## src/rtl/zoom_ctrl_unit.sv

```systemverilog
// ---------------------------------------------------------------------------
// zoom_ctrl_unit
//
// Purpose:
//   Instruction sequencer for the image-zoom coprocessor. It takes one 3-bit
//   instruction per enable/done handshake and does one of the following:
//   - performs a LOAD or STORE on the image memory;
//   - launches one of the four zoom engines (VP, RP, MP, VD) and tracks the
//     zoom level within [ZOOM_MIN, ZOOM_MAX];
//   - resets the zoom level.
//
// Ports:
//   clock, reset        system clock, synchronous active-high reset
//   instruction[2:0]    000 NOP, 001 LOAD, 010 STORE, 011 ZOOM_IN_VP,
//                       100 ZOOM_IN_RP, 101 ZOOM_OUT_MP, 110 ZOOM_OUT_VD,
//                       111 RESET
//   enable              host request (level)
//   addr_in, data_in    host address / write data, latched on accept
//   data_out            last LOAD result, held until the next LOAD
//   flag_done           request complete, held until enable drops
//   flag_error          request rejected (valid while flag_done is high)
//   busy                controller is not idle
//   current_zoom        current zoom level
//   mem_addr, mem_wdata memory address / write data
//   mem_wr              one-cycle memory write strobe
//   mem_rdata           memory read data, MEM_LATENCY cycles after mem_addr
//   alg_sel[3:0]        one-hot engine select {VD,MP,RP,VP}
//   alg_start           one-cycle engine launch pulse
//   alg_done            engine completion pulse
//   display_valid       memory contents may be shown on the VGA
//
// Build option:
//   ZOOM_CTRL_WATCHDOG_EN  Aborts an engine run with flag_error if alg_done
//                          has not arrived 65535 cycles after alg_start.
// ---------------------------------------------------------------------------
module zoom_ctrl_unit #(
  parameter int ADDR_WIDTH  = 19,
  parameter int DATA_WIDTH  = 8,
  parameter int ZOOM_WIDTH  = 3,
  parameter int ZOOM_MIN    = 1,
  parameter int ZOOM_MAX    = 7,
  parameter int ZOOM_RESET  = 4,
  parameter int MEM_LATENCY = 2
) (
  input  logic                  clock,
  input  logic                  reset,
  input  logic [2:0]            instruction,
  input  logic                  enable,
  input  logic [ADDR_WIDTH-1:0] addr_in,
  input  logic [DATA_WIDTH-1:0] data_in,
  output logic [DATA_WIDTH-1:0] data_out,
  output logic                  flag_done,
  output logic                  flag_error,
  output logic                  busy,
  output logic [ZOOM_WIDTH-1:0] current_zoom,
  output logic [ADDR_WIDTH-1:0] mem_addr,
  output logic [DATA_WIDTH-1:0] mem_wdata,
  output logic                  mem_wr,
  input  logic [DATA_WIDTH-1:0] mem_rdata,
  output logic [3:0]            alg_sel,
  output logic                  alg_start,
  input  logic                  alg_done,
  output logic                  display_valid
);

  localparam logic [2:0] OP_NOP      = 3'b000;
  localparam logic [2:0] OP_LOAD     = 3'b001;
  localparam logic [2:0] OP_STORE    = 3'b010;
  localparam logic [2:0] OP_ZIN_VP   = 3'b011;
  localparam logic [2:0] OP_ZIN_RP   = 3'b100;
  localparam logic [2:0] OP_ZOUT_MP  = 3'b101;
  localparam logic [2:0] OP_ZOUT_VD  = 3'b110;
  localparam logic [2:0] OP_RESET    = 3'b111;

  // Wide enough to hold the value MEM_LATENCY itself.
  localparam int LAT_W = (MEM_LATENCY < 1) ? 1 : $clog2(MEM_LATENCY + 1);

  localparam logic [ZOOM_WIDTH-1:0] Z_MIN = ZOOM_WIDTH'(ZOOM_MIN);
  localparam logic [ZOOM_WIDTH-1:0] Z_MAX = ZOOM_WIDTH'(ZOOM_MAX);
  localparam logic [ZOOM_WIDTH-1:0] Z_RST = ZOOM_WIDTH'(ZOOM_RESET);

  typedef enum logic [1:0] {
    S_IDLE,
    S_MEM,
    S_ALG,
    S_RELEASE
  } state_t;

  state_t                  state_q, state_d;
  logic [2:0]              instr_q, instr_d;
  logic [ADDR_WIDTH-1:0]   addr_q, addr_d;
  logic [DATA_WIDTH-1:0]   wdata_q, wdata_d;
  logic [DATA_WIDTH-1:0]   dout_q, dout_d;
  logic                    done_q, done_d;
  logic                    err_q, err_d;
  logic [ZOOM_WIDTH-1:0]   zoom_q, zoom_d;
  logic                    disp_q, disp_d;
  logic [3:0]              sel_q, sel_d;
  logic                    first_q, first_d;
  logic [LAT_W-1:0]        lat_q, lat_d;
`ifdef ZOOM_CTRL_WATCHDOG_EN
  logic [15:0]             wdog_q, wdog_d;
`endif

  logic zoomInOp;
  assign zoomInOp = (instr_q == OP_ZIN_VP) || (instr_q == OP_ZIN_RP);

  // Next-state and register-update logic. Every _d defaults to its _q so
  // each state only spells out what it changes; first_d defaults low so
  // alg_start can only ever be a single-cycle pulse.
  always_comb begin
    state_d = state_q;
    instr_d = instr_q;
    addr_d  = addr_q;
    wdata_d = wdata_q;
    dout_d  = dout_q;
    done_d  = done_q;
    err_d   = err_q;
    zoom_d  = zoom_q;
    disp_d  = disp_q;
    sel_d   = sel_q;
    first_d = 1'b0;
    lat_d   = lat_q;
`ifdef ZOOM_CTRL_WATCHDOG_EN
    wdog_d  = wdog_q;
`endif

    case (state_q)
      S_IDLE: begin
        if (enable) begin
          instr_d = instruction;
          addr_d  = addr_in;
          wdata_d = data_in;
          case (instruction)
            OP_NOP: begin
              done_d  = 1'b1;
              state_d = S_RELEASE;
            end
            OP_RESET: begin
              zoom_d  = Z_RST;
              disp_d  = 1'b0;
              done_d  = 1'b1;
              state_d = S_RELEASE;
            end
            OP_LOAD, OP_STORE: begin
              lat_d   = '0;
              state_d = S_MEM;
            end
            default: begin
              // Zoom request: reject at the bounds before any engine starts.
              if (((instruction == OP_ZIN_VP || instruction == OP_ZIN_RP) && zoom_q >= Z_MAX) ||
                  ((instruction == OP_ZOUT_MP || instruction == OP_ZOUT_VD) && zoom_q <= Z_MIN)) begin
                err_d   = 1'b1;
                done_d  = 1'b1;
                state_d = S_RELEASE;
              end else begin
                first_d = 1'b1;
`ifdef ZOOM_CTRL_WATCHDOG_EN
                wdog_d  = '0;
`endif
                case (instruction)
                  OP_ZIN_VP:  sel_d = 4'b0001;
                  OP_ZIN_RP:  sel_d = 4'b0010;
                  OP_ZOUT_MP: sel_d = 4'b0100;
                  default:    sel_d = 4'b1000;
                endcase
                state_d = S_ALG;
              end
            end
          endcase
        end
      end

      S_MEM: begin
        if (instr_q == OP_STORE) begin
          disp_d  = 1'b1;
          done_d  = 1'b1;
          state_d = S_RELEASE;
        end else if (lat_q == LAT_W'(MEM_LATENCY)) begin
          // mem_addr has been stable since the first MEM cycle, so the read
          // data is valid MEM_LATENCY cycles after that.
          dout_d  = mem_rdata;
          disp_d  = 1'b1;
          done_d  = 1'b1;
          state_d = S_RELEASE;
        end else begin
          lat_d = lat_q + LAT_W'(1);
        end
      end

      S_ALG: begin
        if (alg_done) begin
          zoom_d  = zoomInOp ? zoom_q + ZOOM_WIDTH'(1) : zoom_q - ZOOM_WIDTH'(1);
          disp_d  = 1'b1;
          done_d  = 1'b1;
          state_d = S_RELEASE;
        end
`ifdef ZOOM_CTRL_WATCHDOG_EN
        else if (wdog_q == 16'hFFFF) begin
          err_d   = 1'b1;
          done_d  = 1'b1;
          state_d = S_RELEASE;
        end else begin
          wdog_d = wdog_q + 16'd1;
        end
`endif
      end

      S_RELEASE: begin
        // Returning to IDLE only once enable is low guarantees the host has
        // dropped its request before another one can be accepted.
        if (!enable) begin
          done_d  = 1'b0;
          err_d   = 1'b0;
          sel_d   = 4'b0000;
          state_d = S_IDLE;
        end
      end

      default: state_d = S_IDLE;
    endcase
  end

  // State register with synchronous reset; reset also abandons any engine
  // run in progress, and a late alg_done is then ignored in IDLE.
  always_ff @(posedge clock) begin
    if (reset) begin
      state_q <= S_IDLE;
      instr_q <= OP_NOP;
      addr_q  <= '0;
      wdata_q <= '0;
      dout_q  <= '0;
      done_q  <= 1'b0;
      err_q   <= 1'b0;
      zoom_q  <= Z_RST;
      disp_q  <= 1'b0;
      sel_q   <= 4'b0000;
      first_q <= 1'b0;
      lat_q   <= '0;
`ifdef ZOOM_CTRL_WATCHDOG_EN
      wdog_q  <= '0;
`endif
    end else begin
      state_q <= state_d;
      instr_q <= instr_d;
      addr_q  <= addr_d;
      wdata_q <= wdata_d;
      dout_q  <= dout_d;
      done_q  <= done_d;
      err_q   <= err_d;
      zoom_q  <= zoom_d;
      disp_q  <= disp_d;
      sel_q   <= sel_d;
      first_q <= first_d;
      lat_q   <= lat_d;
`ifdef ZOOM_CTRL_WATCHDOG_EN
      wdog_q  <= wdog_d;
`endif
    end
  end

  assign data_out      = dout_q;
  assign flag_done     = done_q;
  assign flag_error    = err_q;
  assign busy          = (state_q != S_IDLE);
  assign current_zoom  = zoom_q;
  assign mem_addr      = addr_q;
  assign mem_wdata     = wdata_q;
  // STORE spends exactly one cycle in MEM, giving a single-cycle strobe.
  assign mem_wr        = (state_q == S_MEM) && (instr_q == OP_STORE);
  assign alg_sel       = sel_q;
  assign alg_start     = first_q;
  assign display_valid = disp_q;

endmodule

```

## config.mk

```make
export PLATFORM = asap7
export DESIGN_NAME = zoom_ctrl_unit
export DESIGN_NICKNAME = d
export VERILOG_FILES = /design/src/rtl/zoom_ctrl_unit.sv
export SDC_FILE = /design/constraint.sdc
export NUM_CORES = 1
export LEC_CHECK = 0
export BUFFER_PORTS_ARGS = -buffer_cell BUFx4_ASAP7_75t_R
export CAP_MARGIN = 30
export CORE_MARGIN = 2
export CORE_UTILIZATION = 47
export CORNER = TC
export DETAILED_ROUTE_END_ITERATION = 8
export GPL_TIMING_DRIVEN = 0
export PLACE_DENSITY = 0.81
export SYNTH_ARGS = -nofsm -noshare
export SYNTH_HDL_FRONTEND = slang
export SYNTH_SLANG_ARGS = --single-unit
```

## constraint.sdc

```tcl
# times in ps, capacitances in fF
create_clock -name clock -period 220 [get_ports clock]
set_input_delay 11 -clock clock [delete_from_list [all_inputs] [get_ports clock]]
set_output_delay 11 -clock clock [all_outputs]
set_load 3 [all_outputs]
```

Yosys cells after proc, flatten, opt, wreduce, memory -nomap -nowiden

Cells that the tools add are included.

Register bits: 53
Input port bits: 42
Output and inout bits: 48
Logic and storage cells: 113

$add $sub $neg: 3
Magnitude comparators: 2
Equal/unequal tests: 27
Mux-type cells: 39
Bitwise gates (word level): 3
Reductions and logical operators: 27

Operators with widths:

| cell                                                                   | number |
|---|---|
| 5-bit AND reduction                                                    | 4 |
| 2-bit two-way mux                                                      | 9 |
| 2-bit != test (second input constant)                                  | 9 |
| 4-bit two-way mux                                                      | 4 |
| 3-bit equality test (second input constant)                            | 5 |
| 3-bit by 2-bit equality test with 1-bit output (second input constant) | 4 |
| 1-bit two-way mux                                                      | 12 |
| 3-bit two-way mux                                                      | 4 |
| 4-bit case mux with 3 select lines                                     | 1 |
| 2-bit case mux with 2 select lines                                     | 2 |
| 2-bit case mux with 4 select lines                                     | 1 |
| 4-bit case mux with 2 select lines                                     | 1 |
| 4-bit AND reduction                                                    | 2 |
| 2-bit nonzero test                                                     | 4 |
| 7-bit OR reduction                                                     | 1 |
| 2-bit equality test (second input constant)                            | 3 |
| 3-bit case mux with 2 select lines                                     | 1 |
| 6-bit AND reduction                                                    | 1 |
| 1-bit logical OR                                                       | 4 |
| 2-bit by 1-bit != test with 1-bit output (second input constant)       | 2 |
| 1-bit case mux with 2 select lines                                     | 2 |
| 1-bit case mux with 4 select lines                                     | 1 |
| 2-bit OR reduction                                                     | 2 |
| 4-bit OR reduction                                                     | 1 |
| other kinds (17)                                                       | 21 |

Logic depth before layout (Yosys ltp)

Gate-level depths: netlist (run 1).

Word-level depth: 8
Mapped depth: 7
Mapped depth without buffers: 6

Least setup slack after synthesis (run 1)

OpenSTA, ideal clock, no wires.

Kind: reg2reg
Start point: reg instr_q[1]
End point: reg dout_q[1] (netlist: data_out[1])
Library setup time: 20.1 ps
Data arrival time: 217.7 ps
Slack: -17.8 ps
Stages on the path, launching flop included: 8
Path buffers: 2
Period minus slack after synthesis: 237.8 ps
Cell sequence: DFFHQNx1 INVx2 AND3x2 OR5x1 BUFx6f BUFx12f NAND2x1 OA211x2

Longest elaborated chain between the ends: 3

RTL lines:

| item                                           | RTL line | source |
|---|---|---|
| start: declaration                             | 90       | `logic [2:0] instr_q, instr_d;` |
| start signal: assignment                       | 245      | `instr_q <= instr_d;` |
| 3-bit by 2-bit equality test with 1-bit output | 175      | `if (instr_q == OP_STORE) begin` |
| 1-bit NOT (no source line)                     | -        |  |
| 3-bit AND reduction (no source line)           | -        |  |
| end signal: assignment                         | 248      | `dout_q <= dout_d;` |
| end: declaration                               | 93       | `logic [DATA_WIDTH-1:0] dout_q, dout_d;` |

No other way between the ends.
A chain may end at the register's enable or synchronous reset.

Worst setup path after layout (run 1)

Start point: reg state_q[0]
End point: reg dout_q[2] (netlist: data_out[2])

Longest elaborated chain between the ends: 2

RTL lines:

| item                                           | RTL line | source |
|---|---|---|
| start: declaration                             | 89       | `state_t state_q, state_d;` |
| start signal: assignment                       | 244      | `state_q <= state_d;` |
| 2-bit by 1-bit equality test with 1-bit output | 128      | `case (state_q)` |
| 3-bit AND reduction (no source line)           | -        |  |

No other way between the ends.

==> flow_summary_export.csv, run 1 <==
group,metric,value,unit
status,status,"finished with violations",
status,failed_checks,"negative setup slack",
sta,finalHoldWorstSlack,2.24,ps
floorplanning,die_h,13.0,um
setup_path,cp_data_arrival_time,285,ps
grt,wire_length_of_the_first_global_routing_pass,1490,um
clock_tree,cts_inserted_buffers,5,
final_layout,antenna_cells_inserted,0,
synth,synth.net_count,347,
flow_run,drv.max_cap_violation_count,0,
drt,drt_first_iter_violations,83,
setup_path,worst_r2r_endpoint,"data_out[2]",
clock_tree,ctsHtreeMaxLevel,2,
grt,grt_usage,6.70,%
floorplanning,die_area,168,um^2
sta,totalNegativeSetupSlack,-258,ps
final_layout,finalNonFillerCells,555,
sta,min_period_over_period,108,%
setup_path,timing_worst_setup_path_type,"reg -> reg",
synth,synth_cells,305,
setup_path,worst_setup_path_end_kind,"flip-flop",
clock_tree,clockRootBuffer,"BUFx2_ASAP7_75t_R",
sta,timing_max_transition_violations_final,0,
floorplanning,placement_rows,32,
drt,m3WireLength,502,um
drt,postRouteAntennaNets,0,
floorplanning,floorplan.io_pins,90,
setup_path,setup.reg_to_reg.worst_slack,-17,ps
hold_path,hp-class,"in -> reg",
grt,number_of_global_route_vias_before_repair,3050,
sta,max_slew.worst_pin.slew,57.1,ps
setup_path,reg2reg_depth,6,
pwr,power_density,20300,nW/um^2
floorplanning,core-area,77.0,um^2
clock_tree,cts_max_path_buffers,2,
clock_tree,path_clk_slew,48,ps
sta,max_clock_freq,4220,MHz
sta,grt_setup_unrepaired,"yes",
grt,grt_max_degree,16,
setup_path,worst-endpoint-required,268,ps
final_layout,nFillCells,380,
drt,remaining_drc_errors,0,
floorplanning,start_util,49.2,%
floorplanning,fp.dieW,13.0,um
synth,post_synth_instance_area,37.9,um^2
drt,vias,3435,
placed_design,dp.final_hpwl,708,um
final_layout,final_nets,533,
setup_path,worstSetupStartpoint,"state_q[0]",
drt,wl_m2,391,um
grt,grt_ovf,0,
placed_design,placed_cells_incl_taps,457,
pwr,leakagePower,61.2,nW
setup_path,crit_fanout,10,
synth,synth_cell_types,38,
drt,m4WireLength,94,um
pwr,irDropWorstVdd,5.96,mV
drt,drt-vias-per-instance,6.19,
placed_design,port-buffer-count,88,
setup_path,worstSetupEndpoint,"data_out[2]",
setup_path,r2r_start,"state_q[0]",
sta,setup-violations-final,25,
placed_design,gpl_wtd_cong,0.530,
hold_path,hold-path-cell-count,3,
final_layout,layout.core_utilization,76.0,%
sta,timing.final.ws_setup,-16.7,ps
synth,synthesis.yosys.warnings,1,
setup_path,setup.worst_path.start_class,"flip-flop",
sta,timing.final.hold_violations,0,
final_layout,drive_gt1_share,63.5,%
clock_tree,numClockSinks,53,
clock_tree,cts_tree,"done",
final_layout,area_growth,54.4,%
drt,totalWireLength,1040,um
synth,synthesis.area_per_instance,0.124,um^2
sta,fin_skew,6.17,ps
synth,synth.ff_latch_count,53,
drt,drt_pre_antenna_iters,4,
drt,post_drt_wl_per_cell,1.88,um
sta,final_period_minus_worst_setup_slack,237,ps
clock_tree,insertion_delay,58,ps
sta,slew_headroom,82.1,%
synth,synth_seq_area_share,40.8,%
what timing repair did:
action	CTS	global route
hold buffers	38	32
gates cloned	0	5
pin swaps	5	4
hold endpoints to repair	38	32
setup buffers	13	4
endpoints found under the setup margin	44	48
gates resized for setup	11	28
cells in the final DEF, fill, tap and decap left out, drive strengths merged:
cell | netlist | layout
AND2 | 6 | 6
AND3 | 10 | 10
AND4 | 5 | 5
AND5 | 2 | 2
AO21 | 9 | 9
AO221 | 3 | 3
AOI211 | 2 | 2
AOI221 | 1 | 1
BUF | 19 | 204
DFFHQN | 53 | 53
INV | 64 | 65
NAND2 | 15 | 15
NAND3 | 1 | 1
NOR2 | 13 | 13
NOR3 | 2 | 2
OA21 | 6 | 6
OA211 | 45 | 45
OAI21 | 2 | 2
OAI22 | 2 | 2
OR2 | 29 | 29
OR3 | 7 | 7
OR4 | 4 | 4
OR5 | 3 | 3
XNOR2 | 1 | 1
XOR2 | 1 | 1
flip-flops by register name, summed over array words and instances, names as in the netlist:
| name | flops |
|---|---|
| mem_wdata | 8 |
| flag_done | 1 |
| data_out | 8 |
| alg_sel | 4 |
| current_zoom | 3 |
| display_valid | 1 |
| lat_q | 2 |
| mem_addr | 19 |
| state_q | 2 |
| alg_start | 1 |
| instr_q | 3 |
| flag_error | 1 |
report_power, final:
part	switching (W)	internal [W]
clock network	0.0000913	0.0000446
registers	0.0000283	0.000378
logic	0.000270	0.000375
routing by layer:
metal  GRT usage (%)  up-vias  share of wire (%)
M7                 0        -                  0
M5              2.29        0                5.1
M3              13.2      219                 48
M4              2.31       46                9.0
M6                 0        0                  0
M1                 -     1379                  -
M2              14.9     1791                 37
cells by family (layout without fill, tap and decap cells):
| logic type | after synthesis | after routing | share of synthesized area [%] |
|---|---|---|---|
| buffers and inverters | 83 | 269 | 12.5 |
| XOR/XNOR | 2 | 2 | 0.923 |
| AND/OR/NAND/NOR | 97 | 97 | 24.0 |
| flip-flops | 53 | 53 | 40.8 |
| AO/OA/AOI/OAI | 70 | 70 | 21.7 |
final cells by class:
type	count	area [um^2]	area share [%]
Multi-Input combinational cell	169	17.9	30.7
Tap cell	64	1.87	3.19
Buffer	18	2.97	5.08
Timing Repair Buffer	180	16.7	28.5
Inverter	64	2.96	5.06
Sequential cell	53	15.5	26.4
Clock inverter	1	0.0729	0.125
Clock buffer	6	0.569	0.972
worst max-delay path, stage by stage (launching register included):
cell and delay [ps]:
DFFHQNx1_ASAP7_75t_R 66, BUFx3_ASAP7_75t_R 29, OR5x1_ASAP7_75t_R 51, BUFx6f_ASAP7_75t_R 23, BUFx12f_ASAP7_75t_R 19, NAND2x1_ASAP7_75t_R 10, OA211x2_ASAP7_75t_R 27
synth_stat cells, drive strengths merged:
cell type  instances  area, um^2
NAND3              1       0.160
NOR2              13        1.14
AND4               5       0.539
NAND2             15        1.31
OR5                3       0.365
AOI211             2       0.350
AO21               9       0.846
NOR3               2       0.321
XOR2               1       0.175
OAI21              2       0.233
AND2               6       0.583
XNOR2              1       0.175
AOI221             1       0.204
AND3              10       0.889
OR4                4       0.408
INV               64        2.90
OA21               6       0.612
OAI22              2       0.292
OR2               29        2.54
BUF               19        1.84
DFFHQN            53        15.5
OA211             45        5.25
AO221              3       0.452
OR3                7       0.627
AND5               2       0.233
per-stage QoR:
step	total power [W]	setup WS, ps	area [um^2]
after global routing	0.00122	-24.6	58.5
after CTS	0.00111	-16.7	54.0
final	0.00119	-16.7	58.5
after detailed placement	0.000930	-22.2	49.0
after floorplan	0.000791	-12.6	38.2
after global placement	0.000925	-23.5	49.0
how the worst min path moves through the flow:
stage / endpoint / from
2_1_floorplan: data_out[0] / mem_rdata[0]
3_3_place_gp: mem_addr[14] / addr_in[14]
3_5_place_dp: mem_addr[7] / addr_in[7]
4_1_cts: mem_addr[12] / addr_in[12]
5_1_grt: mem_wdata[0] / data_in[0]
6_report: display_valid / reset
Power figures use the tool's default switching activity.
==> run 2, diff against run 1 <==
--- a/config.mk
+++ b/config.mk
@@ -16,3 +16,4 @@
 export SYNTH_ARGS = -nofsm -noshare
 export SYNTH_HDL_FRONTEND = slang
 export SYNTH_SLANG_ARGS = --single-unit
+export TNS_END_PERCENT = 10
==> run 2 against run 1 <==
  * The flow still finishes with violations (negative setup slack)
  * Worst hold slack gained 0.90 ps
  * Clock-buffer cell count shrank 1
  * Total power shrank 7.3%
  * Largest cell class is now multi-input combinational cells
==> flow_summary_export.csv, run 2 (synthesized netlist as in run 1, its figures left out) <==
group,metric,value,unit
status,status,"finished with violations",
status,failed_checks,"negative setup slack",
pwr,power_density,19400,nW/um^2
setup_path,timing_worst_setup_path_type,"reg -> reg",
drt,m3WireLength,472,um
placed_design,port-buffer-count,88,
clock_tree,numClockSinks,53,
floorplanning,die_area,168,um^2
final_layout,final_common_cell,"BUFx4_ASAP7_75t_R",
grt,grt_usage,7.04,%
setup_path,crit_fanout,6,
drt,drt-vias-per-instance,6.09,
sta,timing.final.hold_violations,0,
clock_tree,cts_inserted_buffers,5,
floorplanning,placement_rows,32,
pwr,clock_power_share,11.8,%
pwr,leakagePower,57.8,nW
pwr,totalPowerFinal,0.00110,W
final_layout,antenna_cells_inserted,0,
sta,timing.final.ws_setup,-25.5,ps
final_layout,area_growth,49.6,%
sta,grt_setup_unrepaired,"yes",
drt,drt_first_iter_violations,101,
clock_tree,cts_tree,"done",
drt,m4WireLength,99,um
clock_tree,clockRootBuffer,"BUFx2_ASAP7_75t_R",
sta,max_clock_freq,4070,MHz
clock_tree,path_clk_slew,53,ps
sta,timing_max_transition_violations_final,0,
drt,post_drt_wl_per_cell,1.81,um
clock_tree,ctsHtreeMaxLevel,2,
final_layout,nFillCells,379,
placed_design,placed_area,48.8,um^2
sta,slew_headroom,82.5,%
clock_tree,cts_max_path_buffers,2,
pwr,irDropWorstVdd,6.06,mV
sta,final_period_minus_worst_setup_slack,245,ps
sta,fin_skew,6.85,ps
pwr,internal-power,0.000724,W
drt,totalWireLength,995,um
grt,grt_ovf,0,
sta,max_slew.worst_pin.slew,56.0,ps
final_layout,drive_gt1_share,62.6,%
clock_tree,insertion_delay,60,ps
grt,grt_max_degree,18,
floorplanning,floorplan.io_pins,90,
floorplanning,die_h,13.0,um
pwr,sw_frac_of_total,34.3,%
placed_design,dp.final_hpwl,712,um
drt,remaining_drc_errors,0,
grt,wire_length_of_the_first_global_routing_pass,1570,um
final_layout,final_nets,528,
setup_path,worst_setup_path_end_kind,"flip-flop",
final_layout,mostFrequentLayoutCells,"BUFx4_ASAP7_75t_R, BUFx2_ASAP7_75t_R, INVx1_ASAP7_75t_R, DFFHQNx1_ASAP7_75t_R, OA211x2_ASAP7_75t_R",
drt,vias,3358,
pwr,sequentialPowerShare,36.8,%
setup_path,setup.worst_path.start_class,"flip-flop",
setup_path,cp_data_arrival_time,300,ps
floorplanning,core-area,77.0,um^2
sta,min_period_over_period,112,%
final_layout,largest_register_ff_count,19,
setup_path,worst-endpoint-required,274,ps
final_layout,final_design_area_no_fill,56.7,um^2
floorplanning,start_util,49.2,%
drt,postRouteAntennaNets,0,
final_layout,finalNonFillerCells,551,
placed_design,gpl_wtd_cong,0.528,
drt,wl_m2,383,um
grt,number_of_global_route_vias_before_repair,3284,
pwr,total_switching_power,0.000377,W
sta,setup-violations-final,45,
flow_run,drv.max_cap_violation_count,0,
pwr,p_comb_share,51.4,%
sta,finalHoldWorstSlack,3.14,ps
hold_path,hp-class,"in -> reg",
floorplanning,fp.dieW,13.0,um
placed_design,placed_cells_incl_taps,457,
drt,drt_pre_antenna_iters,3,
==> run 2: changes by cell type in the layout (fill, tap and decap cells not counted), moves of 2 or more <==
cell                 previous run  this run
INVx2_ASAP7_75t_R               5         2
BUFx4_ASAP7_75t_R              86        88
INVx1_ASAP7_75t_R              57        60
BUFx12f_ASAP7_75t_R             7         1
BUFx6f_ASAP7_75t_R             15        12
BUFx2_ASAP7_75t_R              81        85
==> run 2: timing repair <==
| action | 4_1_cts | 5_1_grt |
|---|---|---|
| cloned | 0 | 1 |
| hold endpoints to repair | 40 | 2 |
| hold buffers | 72 | 2 |
| endpoints found under the setup margin | 46 | 47 |
| pin swaps | 3 | 9 |
| setup buffers | 6 | 5 |
| gates resized for setup | 20 | 2 |
==> run 2: per-stage QoR <==
step                      TNS [ps]  util [%]  worst slack (ps)
after global placement        -683      63.4             -28.9
final                         -429      73.7             -25.5
after CTS                     -270      72.6             -23.9
after detailed placement      -741      63.4             -32.2
after global routing          -725      73.7             -30.5
after floorplan               -164         -             -12.6
==> run 2: worst max-delay path: stages (launching register included) <==
cell,delay [ps]
DFFHQNx1_ASAP7_75t_R,67
INVx2_ASAP7_75t_R,14
AND3x4_ASAP7_75t_R,30
OR5x1_ASAP7_75t_R,46
BUFx6f_ASAP7_75t_R,24
BUFx12f_ASAP7_75t_R,19
NAND2x1_ASAP7_75t_R,10
OA211x2_ASAP7_75t_R,27
==> run 2: layout make-up <==
cell class / instances / area [um^2] / area share, %
Sequential cell: 53 / 15.5 / 27.3
Clock buffer: 5 / 0.365 / 0.643
Buffer: 19 / 2.36 / 4.17
Inverter: 64 / 2.90 / 5.12
Clock inverter: 3 / 0.262 / 0.463
Timing Repair Buffer: 174 / 15.5 / 27.4
Tap cell: 64 / 1.87 / 3.29
Multi-Input combinational cell: 169 / 17.9 / 31.7
==> run 2: path summary, 6_finish.rpt <==
check / cells past startpoint / slack (ps) / end / start
setup / recovery: 7 / -25 / data_out[1] / instr_q[1]
hold / removal: 4 / 3 / alg_sel[1] / instruction[1]
setup reg to reg: 7 / -25 / data_out[1] / instr_q[1]
hold reg to reg: 2 / 66 / flag_done / flag_done
==> run 2: metal layers <==
metal / GRT usage (%) / share of wire (%)
M7: 0 / 0
M4: 2.28 / 9.9
M5: 1.97 / 4.0
M3: 14.2 / 47
M2: 15.7 / 38
M6: 0 / 0
==> run 2: power by group through the flow <==
stage | Combinational [W] | Sequential (W) | Clock [W]
6_report | 0.000566 | 0.000406 | 0.000130
5_1_grt | 0.000590 | 0.000409 | 0.000141
4_1_cts | 0.000558 | 0.000405 | 0.000132
3_5_place_dp | 0.000498 | 0.000423 | 0
3_3_place_gp | 0.000494 | 0.000423 | 0
2_1_floorplan | 0.000364 | 0.000419 | 0
